<file path="src/rtl/io_port_bridge.sv">
// ----------------------------------------------------------------------------
// io_port_bridge
//   Glue between the pipeline core's I/O pins and an external device.
//
//   TX path: core OUT writes (out_port qualified by out_en) are queued in a
//   DEPTH-entry circular FIFO. The FIFO drains to the device over a
//   valid/ready handshake (tx_data/tx_valid/tx_ready).
//
//   RX path: device words arrive over rx_data/rx_valid/rx_ready. An accepted
//   word is latched onto in_port. A one-cycle interrupt pulse follows, then a
//   HOLDOFF-cycle window in which no further word is taken and in_port is
//   stable.
//
// Ports
//   clk, rst            single clock, asynchronous active-high reset
//   out_port, out_en    core write data / OUT strobe (one push per cycle)
//   tx_data, tx_valid   FIFO head to device, FIFO non-empty
//   tx_ready            device takes tx_data this cycle
//   rx_data, rx_valid   device word / offer
//   rx_ready            bridge can take rx_data
//   in_port             last accepted RX word, to core
//   interrupt           one-cycle interrupt request to core
//   tx_count            FIFO occupancy (0..DEPTH)
//   tx_ovf              sticky flag: a push was dropped on a full FIFO
// ----------------------------------------------------------------------------
module io_port_bridge #(
   parameter int W       = 16,
   parameter int DEPTH   = 4,
   parameter int HOLDOFF = 8
) (
   input  logic                     clk,
   input  logic                     rst,
   input  logic [W-1:0]             out_port,
   input  logic                     out_en,
   output logic [W-1:0]             tx_data,
   output logic                     tx_valid,
   input  logic                     tx_ready,
   input  logic [W-1:0]             rx_data,
   input  logic                     rx_valid,
   output logic                     rx_ready,
   output logic [W-1:0]             in_port,
   output logic                     interrupt,
   output logic [$clog2(DEPTH):0]   tx_count,
   output logic                     tx_ovf
);

   localparam int AW = $clog2(DEPTH);
   localparam int CW = AW + 1;
   localparam int HW = (HOLDOFF > 1) ? $clog2(HOLDOFF) : 1;

   localparam logic [CW-1:0] FULL  = CW'(DEPTH);
   localparam logic [HW-1:0] HLOAD = HW'(HOLDOFF - 1);

   // -------------------------------------------------------------------------
   // TX FIFO
   // -------------------------------------------------------------------------
   logic [DEPTH-1:0][W-1:0] mem_q;
   logic [AW-1:0]           rd_ptr_q, rd_ptr_d;
   logic [AW-1:0]           wr_ptr_q, wr_ptr_d;
   logic [CW-1:0]           cnt_q, cnt_d;
   logic                    ovf_q, ovf_d;
   logic                    pop, push;

   assign tx_valid = (cnt_q != '0);
   assign pop      = tx_valid & tx_ready;
   // A pop in the same cycle frees a slot, so a full FIFO still takes a push.
   assign push     = out_en & ((cnt_q != FULL) | pop);

   always_comb begin
      rd_ptr_d = rd_ptr_q;
      wr_ptr_d = wr_ptr_q;
      cnt_d    = cnt_q;
      ovf_d    = ovf_q;
      if (pop)  rd_ptr_d = rd_ptr_q + AW'(1);
      if (push) wr_ptr_d = wr_ptr_q + AW'(1);
      if (push && !pop)      cnt_d = cnt_q + CW'(1);
      else if (pop && !push) cnt_d = cnt_q - CW'(1);
      if (out_en && !push)   ovf_d = 1'b1;
   end

   // Storage is reset too, so tx_data reads 0 straight out of reset.
   always_ff @(posedge clk or posedge rst) begin
      if (rst) begin
         mem_q    <= '0;
         rd_ptr_q <= '0;
         wr_ptr_q <= '0;
         cnt_q    <= '0;
         ovf_q    <= 1'b0;
      end else begin
         if (push) mem_q[wr_ptr_q] <= out_port;
         rd_ptr_q <= rd_ptr_d;
         wr_ptr_q <= wr_ptr_d;
         cnt_q    <= cnt_d;
         ovf_q    <= ovf_d;
      end
   end

   // Registered head: no fall-through, stable while stalled.
   assign tx_data  = mem_q[rd_ptr_q];
   assign tx_count = cnt_q;
   assign tx_ovf   = ovf_q;

   // -------------------------------------------------------------------------
   // RX FSM
   // -------------------------------------------------------------------------
   typedef enum logic [1:0] {
      S_IDLE   = 2'd0,
      S_ASSERT = 2'd1,
      S_HOLD   = 2'd2
   } rx_state_t;

   rx_state_t     state_q, state_d;
   logic [HW-1:0] hcnt_q, hcnt_d;
   logic [W-1:0]  in_port_q, in_port_d;
   logic          irq_q, irq_d;
   logic          accept;

   assign rx_ready = (state_q == S_IDLE) & ~rst;
   assign accept   = rx_valid & rx_ready;

   always_comb begin
      state_d   = state_q;
      hcnt_d    = hcnt_q;
      in_port_d = in_port_q;
      irq_d     = 1'b0;
      case (state_q)
         S_IDLE: begin
            if (accept) begin
               in_port_d = rx_data;
               irq_d     = 1'b1;      // pulse lands in the ASSERT cycle
               state_d   = S_ASSERT;
            end
         end
         S_ASSERT: begin
            hcnt_d  = HLOAD;
            state_d = S_HOLD;
         end
         S_HOLD: begin
            if (hcnt_q == '0) state_d = S_IDLE;
            else              hcnt_d  = hcnt_q - HW'(1);
         end
         default: state_d = S_IDLE;
      endcase
   end

   always_ff @(posedge clk or posedge rst) begin
      if (rst) begin
         state_q   <= S_IDLE;
         hcnt_q    <= '0;
         in_port_q <= '0;
         irq_q     <= 1'b0;
      end else begin
         state_q   <= state_d;
         hcnt_q    <= hcnt_d;
         in_port_q <= in_port_d;
         irq_q     <= irq_d;
      end
   end

   assign in_port   = in_port_q;
   assign interrupt = irq_q;

endmodule
</file>
<file path="config.mk">
export PLATFORM = asap7
export DESIGN_NAME = io_port_bridge
export DESIGN_NICKNAME = d
export VERILOG_FILES = /design/src/rtl/io_port_bridge.sv
export SDC_FILE = /design/constraint.sdc
export NUM_CORES = 1
export LEC_CHECK = 0
export BUFFER_PORTS_ARGS = -buffer_cell BUFx2_ASAP7_75t_R
export CAP_MARGIN = 20
export CORE_UTILIZATION = 50
export CORNER = BC
export CTS_BUF_LIST = BUFx4_ASAP7_75t_R
export DETAILED_ROUTE_END_ITERATION = 6
export GPL_TIMING_DRIVEN = 0
export MAX_ROUTING_LAYER = M5
export PLACE_DENSITY = 0.83
export SYNTH_ARGS = -nofsm -noshare
export SYNTH_HDL_FRONTEND = slang
export SYNTH_SLANG_ARGS = --single-unit
</file>
<file path="constraint.sdc">
# times in ps, capacitances in fF
create_clock -name clk -period 680 [get_ports clk]
set_input_delay 170 -clock clk [delete_from_list [all_inputs] [get_ports clk]]
set_output_delay 170 -clock clk [all_outputs]
set_load 5 [all_outputs]
</file>
==> impl_metrics.tcl, run 1 <==
set metrics [dict create \
    run_status "completed" \
    min_period_ps 438 \
    drive_gt1_frac 0.407 \
    critical_path_arrival_ps 268 \
    hold_path_class "flip-flop to flip-flop" \
    hold_buffers 0 \
    wire_per_inst_um 1.94 \
    grt_max_degree 45 \
    viasPerCell 6.55 \
    root_buffer "BUFx4" \
    ys_seq_area_frac 0.511 \
    place_congestion 0.610 \
    synthCells 480 \
    skew_ps 3.06 \
    holdCritStartpoint "tx_ovf" \
    die_area_sq_um 191 \
    p_per_area_mw_per_mm2 14600 \
    p_clk_frac 0.092 \
    setup_viol 0 \
    setup.worst_path.end_class "output pin" \
    syn_to_final_growth_pct 20.1 \
    crit_path_start "rst" \
    cp_max_fo 26 \
    yosysWarnings 1 \
    dp_hpwl_mm 1.06 \
    rsz0062_at_grt "no" \
    instances_no_fill 750 \
    mostFrequentLayoutCells "OA21x2 (99), DFFASRHQNx1 (94), TIEHIx1 (94)" \
    slew_violations 0 \
    die_h_um 13.8 \
    syn_area_sq_um 69.8 \
    cts_tree "built" \
    start_util 0.511 \
    cts_setup_buffers 0 \
    p_int_mw 0.729 \
    p_leak_nw 41.7 \
    p_comb_frac 0.559 \
    cts_resized 0 \
    nNetsFinal 697 \
    antenna_left 0 \
    num_vias 4911 \
    core-area_sq_um 137 \
    cts_made_buffers 9 \
    grt.total_usage 0.125 \
    ctsHtreeMaxLevel 3 \
    grt_pass1_vias 4846 \
    critPathKind "primary input to output pin" \
    yosysUniqueCellTypes 30 \
    ios 76 \
    crit_required_ps 510 \
    finalPower_mw 1.22 \
    ys.flop_type "DFFASRHQNx1" \
    clkLatencyLatePin_ps 49 \
    tns_ps 0 \
    hold_viol_final 0 \
    max_slew_margin 0.700 \
    synthArstFlopShare 1.00 \
    dp_cells 734 \
    grt_overflow 0 \
    num_rows 43 \
    fmax_mhz 2280 \
    fin_crit_sh 0.644 \
    clkTransAtPathRegs_ps 20 \
    cp-start-kind "primary input" \
    switchingPower_mw 0.496 \
    cts_num_sinks 94 \
    reg2reg_from "tx_count[1]" \
    drc 0 \
    clockBufferDepth 2 \
    drt_iter0_drc 64 \
    portBuffers 73 \
    pwr-share-seq 0.349 \
    grt_pass1_wl_mm 2.33 \
    die-width_um 13.8 \
    diodes 0 \
    drv_cap 0 \
    tightest_slew_ps 96.1 \
    drt-pass1-iter-count 4 \
    final_common_cell "OA21x2" \
    drt-total-wl_mm 1.46 \
    sw_frac_of_total 0.405 \
    peakVddDrop_mv 3.90 \
    syn_avg_cell_area_sq_um 0.145 \
    ys_ff_latch 94 \
]
state kept, by name, summed over array words and instances (netlist names):
name and count:
interrupt 1, tx_ovf 1, tx_count 3, hcnt_q 3, rd_ptr_q 2, wr_ptr_q 2
state_q 2, mem_q 64, in_port 16
layout make-up:
class / instances / area [sq um]
clock inverters: 6 / 0.467
multi-input cells: 290 / 28.7
tie cells: 94 / 4.11
repair buffers: 75 / 5.96
clock buffers: 10 / 1.02
plain buffers: 29 / 2.49
flip-flops and latches: 94 / 35.6
fillers: 728 / 52.9
well taps: 86 / 2.51
inverters: 66 / 2.93
Yosys cell counts, types with 4 or more instances:
library cell / number / area share
INVx1: 64 / 0.040
BUFx2: 19 / 0.020
AND3x1: 7 / 0.0088
BUFx3: 6 / 0.0075
OR2x2: 18 / 0.023
AO21x1: 33 / 0.041
NAND2x1: 83 / 0.10
OAI21x1: 5 / 0.0084
OR3x1: 5 / 0.0063
DFFASRHQNx1: 94 / 0.51
OA211x2: 18 / 0.030
BUFx6f: 4 / 0.0084
OA21x2: 99 / 0.14
final timing paths:
check                              end  slack, ps  cells after the start
setup / recovery              rx_ready        242                      4
hold / removal                  tx_ovf         38                      1
setup reg to reg           tx_count[2]        456                      8
hold reg to reg                 tx_ovf         38                      1
max in group asynchronous    mem_q[52]        466                      3
min in group asynchronous  in_port[10]        137                      2
critical path, stage by stage:
cell and delay, ps:
BUFx2 13, INVx2 38, AND3x1 24, BUFx2 20
per-layer routing:
layer  up-vias  routed length [um]  share of wire  GRT usage
M7           -                   0              0          -
M6           0                   0              0          -
M5           0                  44          0.030     0.0310
M4          53                 158           0.11     0.0239
M3         331                 743           0.51      0.201
M2        2713                 510           0.35      0.211
M1        1814                   -              -          -
power groups by stage:
stage	clock [mW]	sequential, mW	combinational (mW)
6_report	0.113	0.428	0.684
5_1_grt	0.120	0.433	0.711
4_1_cts	0.114	0.428	0.686
3_5_place_dp	0	0.435	0.683
3_3_place_gp	0	0.435	0.673
2_1_floorplan	0	0.429	0.562
metrics by stage:
stage / util / hold slack [ps] / setup WS (ps) / instance area, sq um
floorplan: - / 35.9 / 88.3 / 73.8
global placement: 0.598 / 37.2 / 26.6 / 81.7
detailed placement: 0.602 / 37.3 / 241 / 82.3
CTS: 0.613 / 38.0 / 241 / 83.8
global route: 0.613 / 38.7 / 237 / 83.8
finish: 0.613 / 37.5 / 242 / 83.8
cell families after synthesis:
group	synth area share
other	0.000627
AOI/OAI and AO/OA	0.238
adders and majority gates	0.00293
and+or+nand+nor	0.163
buffers and inverters	0.0775
xor gates and xnor gates	0.00690
DFF	0.511
(Power assumes the default switching activity.)
==> run 2: changes to the inputs <==
--- a/config.mk
+++ b/config.mk
@@ -5,6 +5,7 @@
 export SDC_FILE = /design/constraint.sdc
 export NUM_CORES = 1
 export LEC_CHECK = 0
+export ABC_AREA = 1
 export BUFFER_PORTS_ARGS = -buffer_cell BUFx2_ASAP7_75t_R
 export CAP_MARGIN = 20
 export CORE_UTILIZATION = 50
==> constraint.sdc (replaced) <==
# times in ps, capacitances in fF
create_clock -name clk -period 410 [get_ports clk]
set_input_delay 102.5 -clock clk [delete_from_list [all_inputs] [get_ports clk]]
set_output_delay 102.5 -clock clk [all_outputs]
set_load 5 [all_outputs]
==> run 2 against run 1 <==
Effect of this change: non-clock buffer count shrank 1; core utilization up 0.44 points; cell area is 1.2% higher; critical path depth increased by 3; routed wire length is 5.1% lower; clock power is 66% higher; cell count grew 2.9%; clock skew rose by 0.34 ps; sequential cell count unchanged; critical path type unchanged; critical endpoint unchanged.
==> impl_metrics.tcl, run 2 <==
set metrics [dict create \
    synth_top_cell_by_area "DFFASRHQNx1" \
    skew_ps 3.40 \
    holdCritStartpoint "tx_ovf" \
    hold_viol_final 0 \
    clkLatencyLatePin_ps 49 \
    critPathKind "primary input to output pin" \
    syn_avg_cell_area_sq_um 0.141 \
    num_vias 4830 \
    reg2reg_to "tx_count[2]" \
    whs_ps 46.0 \
    dp_slack_ps 24.7 \
    finalPower_mw 2.01 \
    diodes 0 \
    clockBufferDepth 2 \
    syn_to_final_growth_pct 20.0 \
    grt_overflow 0 \
    die_h_um 13.9 \
    clkTransAtPathRegs_ps 21 \
    slew_violations 0 \
    fin_crit_sh 0.944 \
    min_path_cells 2 \
    drive_gt1_frac 0.245 \
    grt.total_usage 0.119 \
    root_buffer "BUFx4" \
    largest_reg_flops 64 \
    r2r_cells 9 \
    final_area_sq_um 84.8 \
    synth.most_common_cell "DFFASRHQNx1" \
    num_rows 43 \
    ys_ff_latch 94 \
    rsz0062_at_grt "no" \
    fin_ws_ps 23.0 \
    switchingPower_mw 0.876 \
    grt_pass1_vias 4720 \
    die-width_um 13.9 \
    yosysUniqueCellTypes 20 \
    cts_made_buffers 9 \
    cp-start-kind "primary input" \
    fmax_mhz 2580 \
    viasPerCell 6.26 \
    synthArstFlopShare 1.00 \
    syn_area_sq_um 70.7 \
    synthCells 501 \
    ys_seq_area_frac 0.504 \
    sw_frac_of_total 0.437 \
    tightest_slew_ps 96.7 \
    ios 76 \
    start_util 0.515 \
    cts_resized 0 \
    wire_per_inst_um 1.79 \
    ctsHtreeMaxLevel 3 \
    drc 0 \
    max_slew_margin 0.698 \
    setup.worst_path.end_class "output pin" \
    cts_num_sinks 94 \
    mostFrequentLayoutCells "DFFASRHQNx1 (94), TIEHIx1 (94), NAND2x1 (91)" \
    drv_cap 0 \
    grt_pass1_wl_mm 2.24 \
    whs_endpoint "tx_ovf" \
    drt-pass1-iter-count 4 \
    drt-total-wl_mm 1.38 \
    p_comb_frac 0.566 \
    r2r_setup_slack_ps 145 \
    p_clk_frac 0.094 \
    critical_path_arrival_ps 285 \
    p_int_mw 1.13 \
    yosysWarnings 1 \
    p_leak_nw 38.8 \
    p_per_area_mw_per_mm2 23600 \
    antenna_left 0 \
    hold_buffers 0 \
    crit_required_ps 308 \
    die_area_sq_um 193 \
    core-area_sq_um 137 \
    setup_viol 0 \
    portBuffers 74 \
    cp_max_fo 31 \
    synthTopCellsByArea "DFFASRHQNx1 (50%), NAND2x1 (11%), AO21x1 (10%), OAI21x1 (6.6%), INVx1 (5.3%)" \
    drt_iter0_drc 60 \
    placed_area_sq_um 83.3 \
    dp_hpwl_mm 1.01 \
    run_status "completed" \
    synth_top_area_frac 0.504 \
    route.m4.wl_um 159 \
    min_period_ps 387 \
    peakVddDrop_mv 7.48 \
    grt_max_degree 43 \
    reg2reg_from "tx_count[1]" \
    cts_setup_buffers 0 \
    regMostFlops "mem_q" \
    hold_path_class "flip-flop to flip-flop" \
    dr_wl_m3_um 700 \
    pwr-share-seq 0.341 \
    ys.flop_type "DFFASRHQNx1" \
    place_congestion 0.591 \
    synth_commonest_cells "DFFASRHQNx1 (94), NAND2x1 (91), INVx1 (86)" \
    nNetsFinal 719 \
    wl_m2_um 482 \
    cts_tree "built" \
]
-- run 2: changes by cell type after synthesis, moves of 8 or more --
| cell | delta |
|---|---|
| OA21x2 | -65 |
| AO21x1 | +51 |
| OAI21x1 | +35 |
| INVx1 | +22 |
| OA211x2 | -18 |
| OR2x2 | -18 |
| AND3x1 | +10 |
| NAND2x1 | +8 |
-- run 2: cell families (layout without fill, tap and decap cells) --
kind of cell	Yosys count	in the layout	synth area share
xor gates and xnor gates	5	5	0.0113
AOI/OAI and AO/OA	162	162	0.226
DFF	94	94	0.504
adders and majority gates	1	1	0.00289
other	1	94	0.000619
buffers and inverters	113	205	0.0912
and+or+nand+nor	125	125	0.164
-- run 2: metrics by stage --
step           cells  TNS (ps)   util
3_5_place_dp     756         0  0.607
2_1_floorplan    594         0      -
6_report         772         0  0.618
4_1_cts          772         0  0.618
5_1_grt          772         0  0.618
3_3_place_gp     754     -46.6  0.602
-- run 2: worst max-delay path by stage --
stage | startpoint | to | slack [ps] | depth (start not counted)
after floorplan | rst | rx_ready | 12 | 4
after global placement | rst | rx_ready | -47 | 6
after detailed placement | rst | rx_ready | 25 | 7
after CTS | rst | rx_ready | 24 | 7
after global routing | rst | rx_ready | 15 | 7
final | rst | rx_ready | 23 | 7
-- run 2: area by class of cell --
class / instances / area [sq um]
plain buffers: 27 / 2.68
clock buffers: 9 / 0.919
clock inverters: 7 / 0.598
fillers: 683 / 52.5
inverters: 86 / 3.78
multi-input cells: 293 / 28.5
flip-flops and latches: 94 / 35.6
well taps: 86 / 2.51
tie cells: 94 / 4.11
repair buffers: 76 / 6.04
-- run 2: worst max-delay path: stages --
cell	delay [ps]
BUFx2	12
INVx2	35
BUFx16f	31
AND3x1	22
BUFx2	22
BUFx2	26
BUFx2	23
-- run 2: power by group through the flow --
stage | combinational, mW | sequential, mW | clock (mW)
final | 1.13 | 0.683 | 0.188
after detailed placement | 1.13 | 0.694 | 0
after CTS | 1.14 | 0.683 | 0.190
after floorplan | 0.934 | 0.681 | 0
after global placement | 1.12 | 0.692 | 0
after global routing | 1.18 | 0.692 | 0.201
-- run 2: metal layers --
metal,share of wire,global-route usage,up-vias
M1,-,-,1836
M2,0.35,0.202,2628
M3,0.51,0.190,323
M4,0.12,0.0256,43
M5,0.028,0.0274,0
M6,0,-,0
M7,0,-,-
==> run 3: changes to the inputs <==
--- a/config.mk
+++ b/config.mk
@@ -13,8 +13,10 @@
 export CTS_BUF_LIST = BUFx4_ASAP7_75t_R
 export DETAILED_ROUTE_END_ITERATION = 6
 export GPL_TIMING_DRIVEN = 0
+export HOLD_SLACK_MARGIN = 2.0
 export MAX_ROUTING_LAYER = M5
 export PLACE_DENSITY = 0.83
+export REMOVE_ABC_BUFFERS = 1
 export SYNTH_ARGS = -nofsm -noshare
 export SYNTH_HDL_FRONTEND = slang
 export SYNTH_SLANG_ARGS = --single-unit
==> constraint.sdc (replaced) <==
# times in ps, capacitances in fF
create_clock -name clk -period 410 [get_ports clk]
set_input_delay 41 -clock clk [delete_from_list [all_inputs] [get_ports clk]]
set_output_delay 41 -clock clk [all_outputs]
set_load 5 [all_outputs]
==> run 3 against run 2 <==
Effect of this change: power decreased by 3.3%; register-to-register slack got worse by 2 ps; sequential cell count unchanged; hold slack got worse by 39 ps; setup slack improved by 20 ps; critical path depth decreased by 2; non-clock buffer count decreased by 26; combinational power decreased by 7%; clock skew decreased by 0.56 ps; core utilization decreased by 2.0 points; clock power decreased by 6%.
==> impl_metrics.tcl, run 3 (same netlist as run 2, synthesis figures left out) <==
set metrics [dict create \
    run_status "completed" \
    placed_area_sq_um 80.7 \
    largest_reg_flops 64 \
    cts_tree "built" \
    tns_ps 0 \
    worstSetupEndpoint "tx_data[1]" \
    crit_path_start "rd_ptr_q[1]" \
    postLayoutCoreUtil 0.598 \
    setup_viol 0 \
    cts_made_buffers 9 \
    syn_to_final_growth_pct 16.2 \
    hold_path_class "primary input to flip-flop" \
    p_leak_nw 35.5 \
    cts_num_sinks 94 \
    drt-pass1-iter-count 4 \
    die-width_um 13.9 \
    r2r_cells 9 \
    clkLatencyLatePin_ps 48 \
    cp_max_fo 33 \
    hold_viol_final 0 \
    drv_cap 0 \
    route.m4.wl_um 111 \
    fmax_mhz 2720 \
    crit_required_ps 369 \
    wl_m2_um 504 \
    drive_gt1_frac 0.217 \
    start_util 0.515 \
    grt_overflow 0 \
    num_vias 4604 \
    ios 76 \
    drc 0 \
    wire_per_inst_um 1.66 \
    grt.total_usage 0.107 \
    finalPower_mw 1.94 \
    root_buffer "BUFx4" \
    clockBufferDepth 2 \
    rsz0062_at_grt "no" \
    slew_violations 0 \
    drt-total-wl_mm 1.24 \
    dp_hpwl_um 851 \
    fin_crit_sh 0.895 \
    max_slew_margin 0.454 \
    die_h_um 13.9 \
    r2r_setup_slack_ps 143 \
    num_rows 43 \
    reg2reg_to "tx_count[2]" \
    peakVddDrop_mv 5.93 \
    hold_buffers 0 \
    tightest_slew_ps 175 \
    mostFrequentLayoutCells "DFFASRHQNx1 (94), TIEHIx1 (94), NAND2x1 (91)" \
    min_period_ps 367 \
    grt_max_degree 42 \
    place_congestion 0.576 \
    antenna_left 0 \
    die_area_sq_um 193 \
    drt_iter0_drc 101 \
    skew_ps 2.84 \
    clkTransAtPathRegs_ps 20 \
    cp-start-kind "flip-flop" \
    p_per_area_mw_per_mm2 23600 \
    critPathKind "flip-flop to output pin" \
    whs_ps 6.86 \
    regMostFlops "mem_q" \
    diodes 0 \
    dr_wl_m3_um 581 \
    grt_pass1_wl_mm 2.08 \
    nNetsFinal 693 \
    viasPerCell 6.17 \
    setup.worst_path.end_class "output pin" \
    reg2reg_from "tx_count[1]" \
    ctsHtreeMaxLevel 3 \
    grt_pass1_vias 4485 \
    core-area_sq_um 137 \
    critical_path_arrival_ps 326 \
    portBuffers 75 \
    final_area_sq_um 82.1 \
]
## run 3: cell count changes in the layout (fill, tap and decap cells not counted)
cell    delta
BUFx2     -13
BUFx4      +1
BUFx6f     -9
INVx5      -1
BUFx3      -4
INVx1      -1
INVx2      +5
INVx4      -4
## run 3: through the flow
| stage | cells | worst slack (ps) |
|---|---|---|
| after detailed placement | 730 | 54.2 |
| after global routing | 746 | 30.0 |
| after global placement | 728 | -66.4 |
| final | 746 | 43.0 |
| after CTS | 746 | 43.3 |
| after floorplan | 567 | -12.9 |
## run 3: area by class of cell
cell class / instances / area, sq um
Sequential cell: 94 / 35.6
Inverter: 86 / 3.79
Multi-Input combinational cell: 293 / 28.5
Timing Repair Buffer: 77 / 6.11
Tap cell: 86 / 2.51
Clock inverter: 6 / 0.379
Clock buffer: 10 / 1.02
Tie cell: 94 / 4.11
Fill cell: 725 / 55.2
## run 3: layer usage
metal  GRT usage  up-vias  share of wire
M7             -        -              0
M6             -        0              0
M5        0.0295        0          0.032
M4        0.0263       37          0.090
M3         0.152      272           0.47
M2         0.199     2511           0.41
M1             -     1784              -
## run 3: how the worst min path moves through the flow
stage | from | endpoint | slack [ps] | cells after the start
floorplan | out_en | tx_ovf | 43 | 1
global placement | tx_ovf | tx_ovf | 46 | 2
detailed placement | tx_ovf | tx_ovf | 46 | 2
CTS | out_port[1] | mem_q[1] | 5 | 2
global route | out_port[15] | mem_q[15] | 4 | 2
finish | out_port[5] | mem_q[5] | 7 | 2
## run 3: report_power, final
part	switching (mW)	internal [mW]
clock	0.113	0.0640
combinational	0.591	0.457
sequential	0.136	0.578
## run 3: critical path, stage by stage, from the launching register on
cell and delay [ps]:
DFFASRHQNx1 116, INVx2 74, AO21x1 32, AO21x1 17, NAND2x1 9, BUFx2 20
## run 3: timing repair
action                     4_1_cts  5_1_grt
setup endpoints to repair        2        0
setup buffers                    0        0
gates resized for setup          1        0
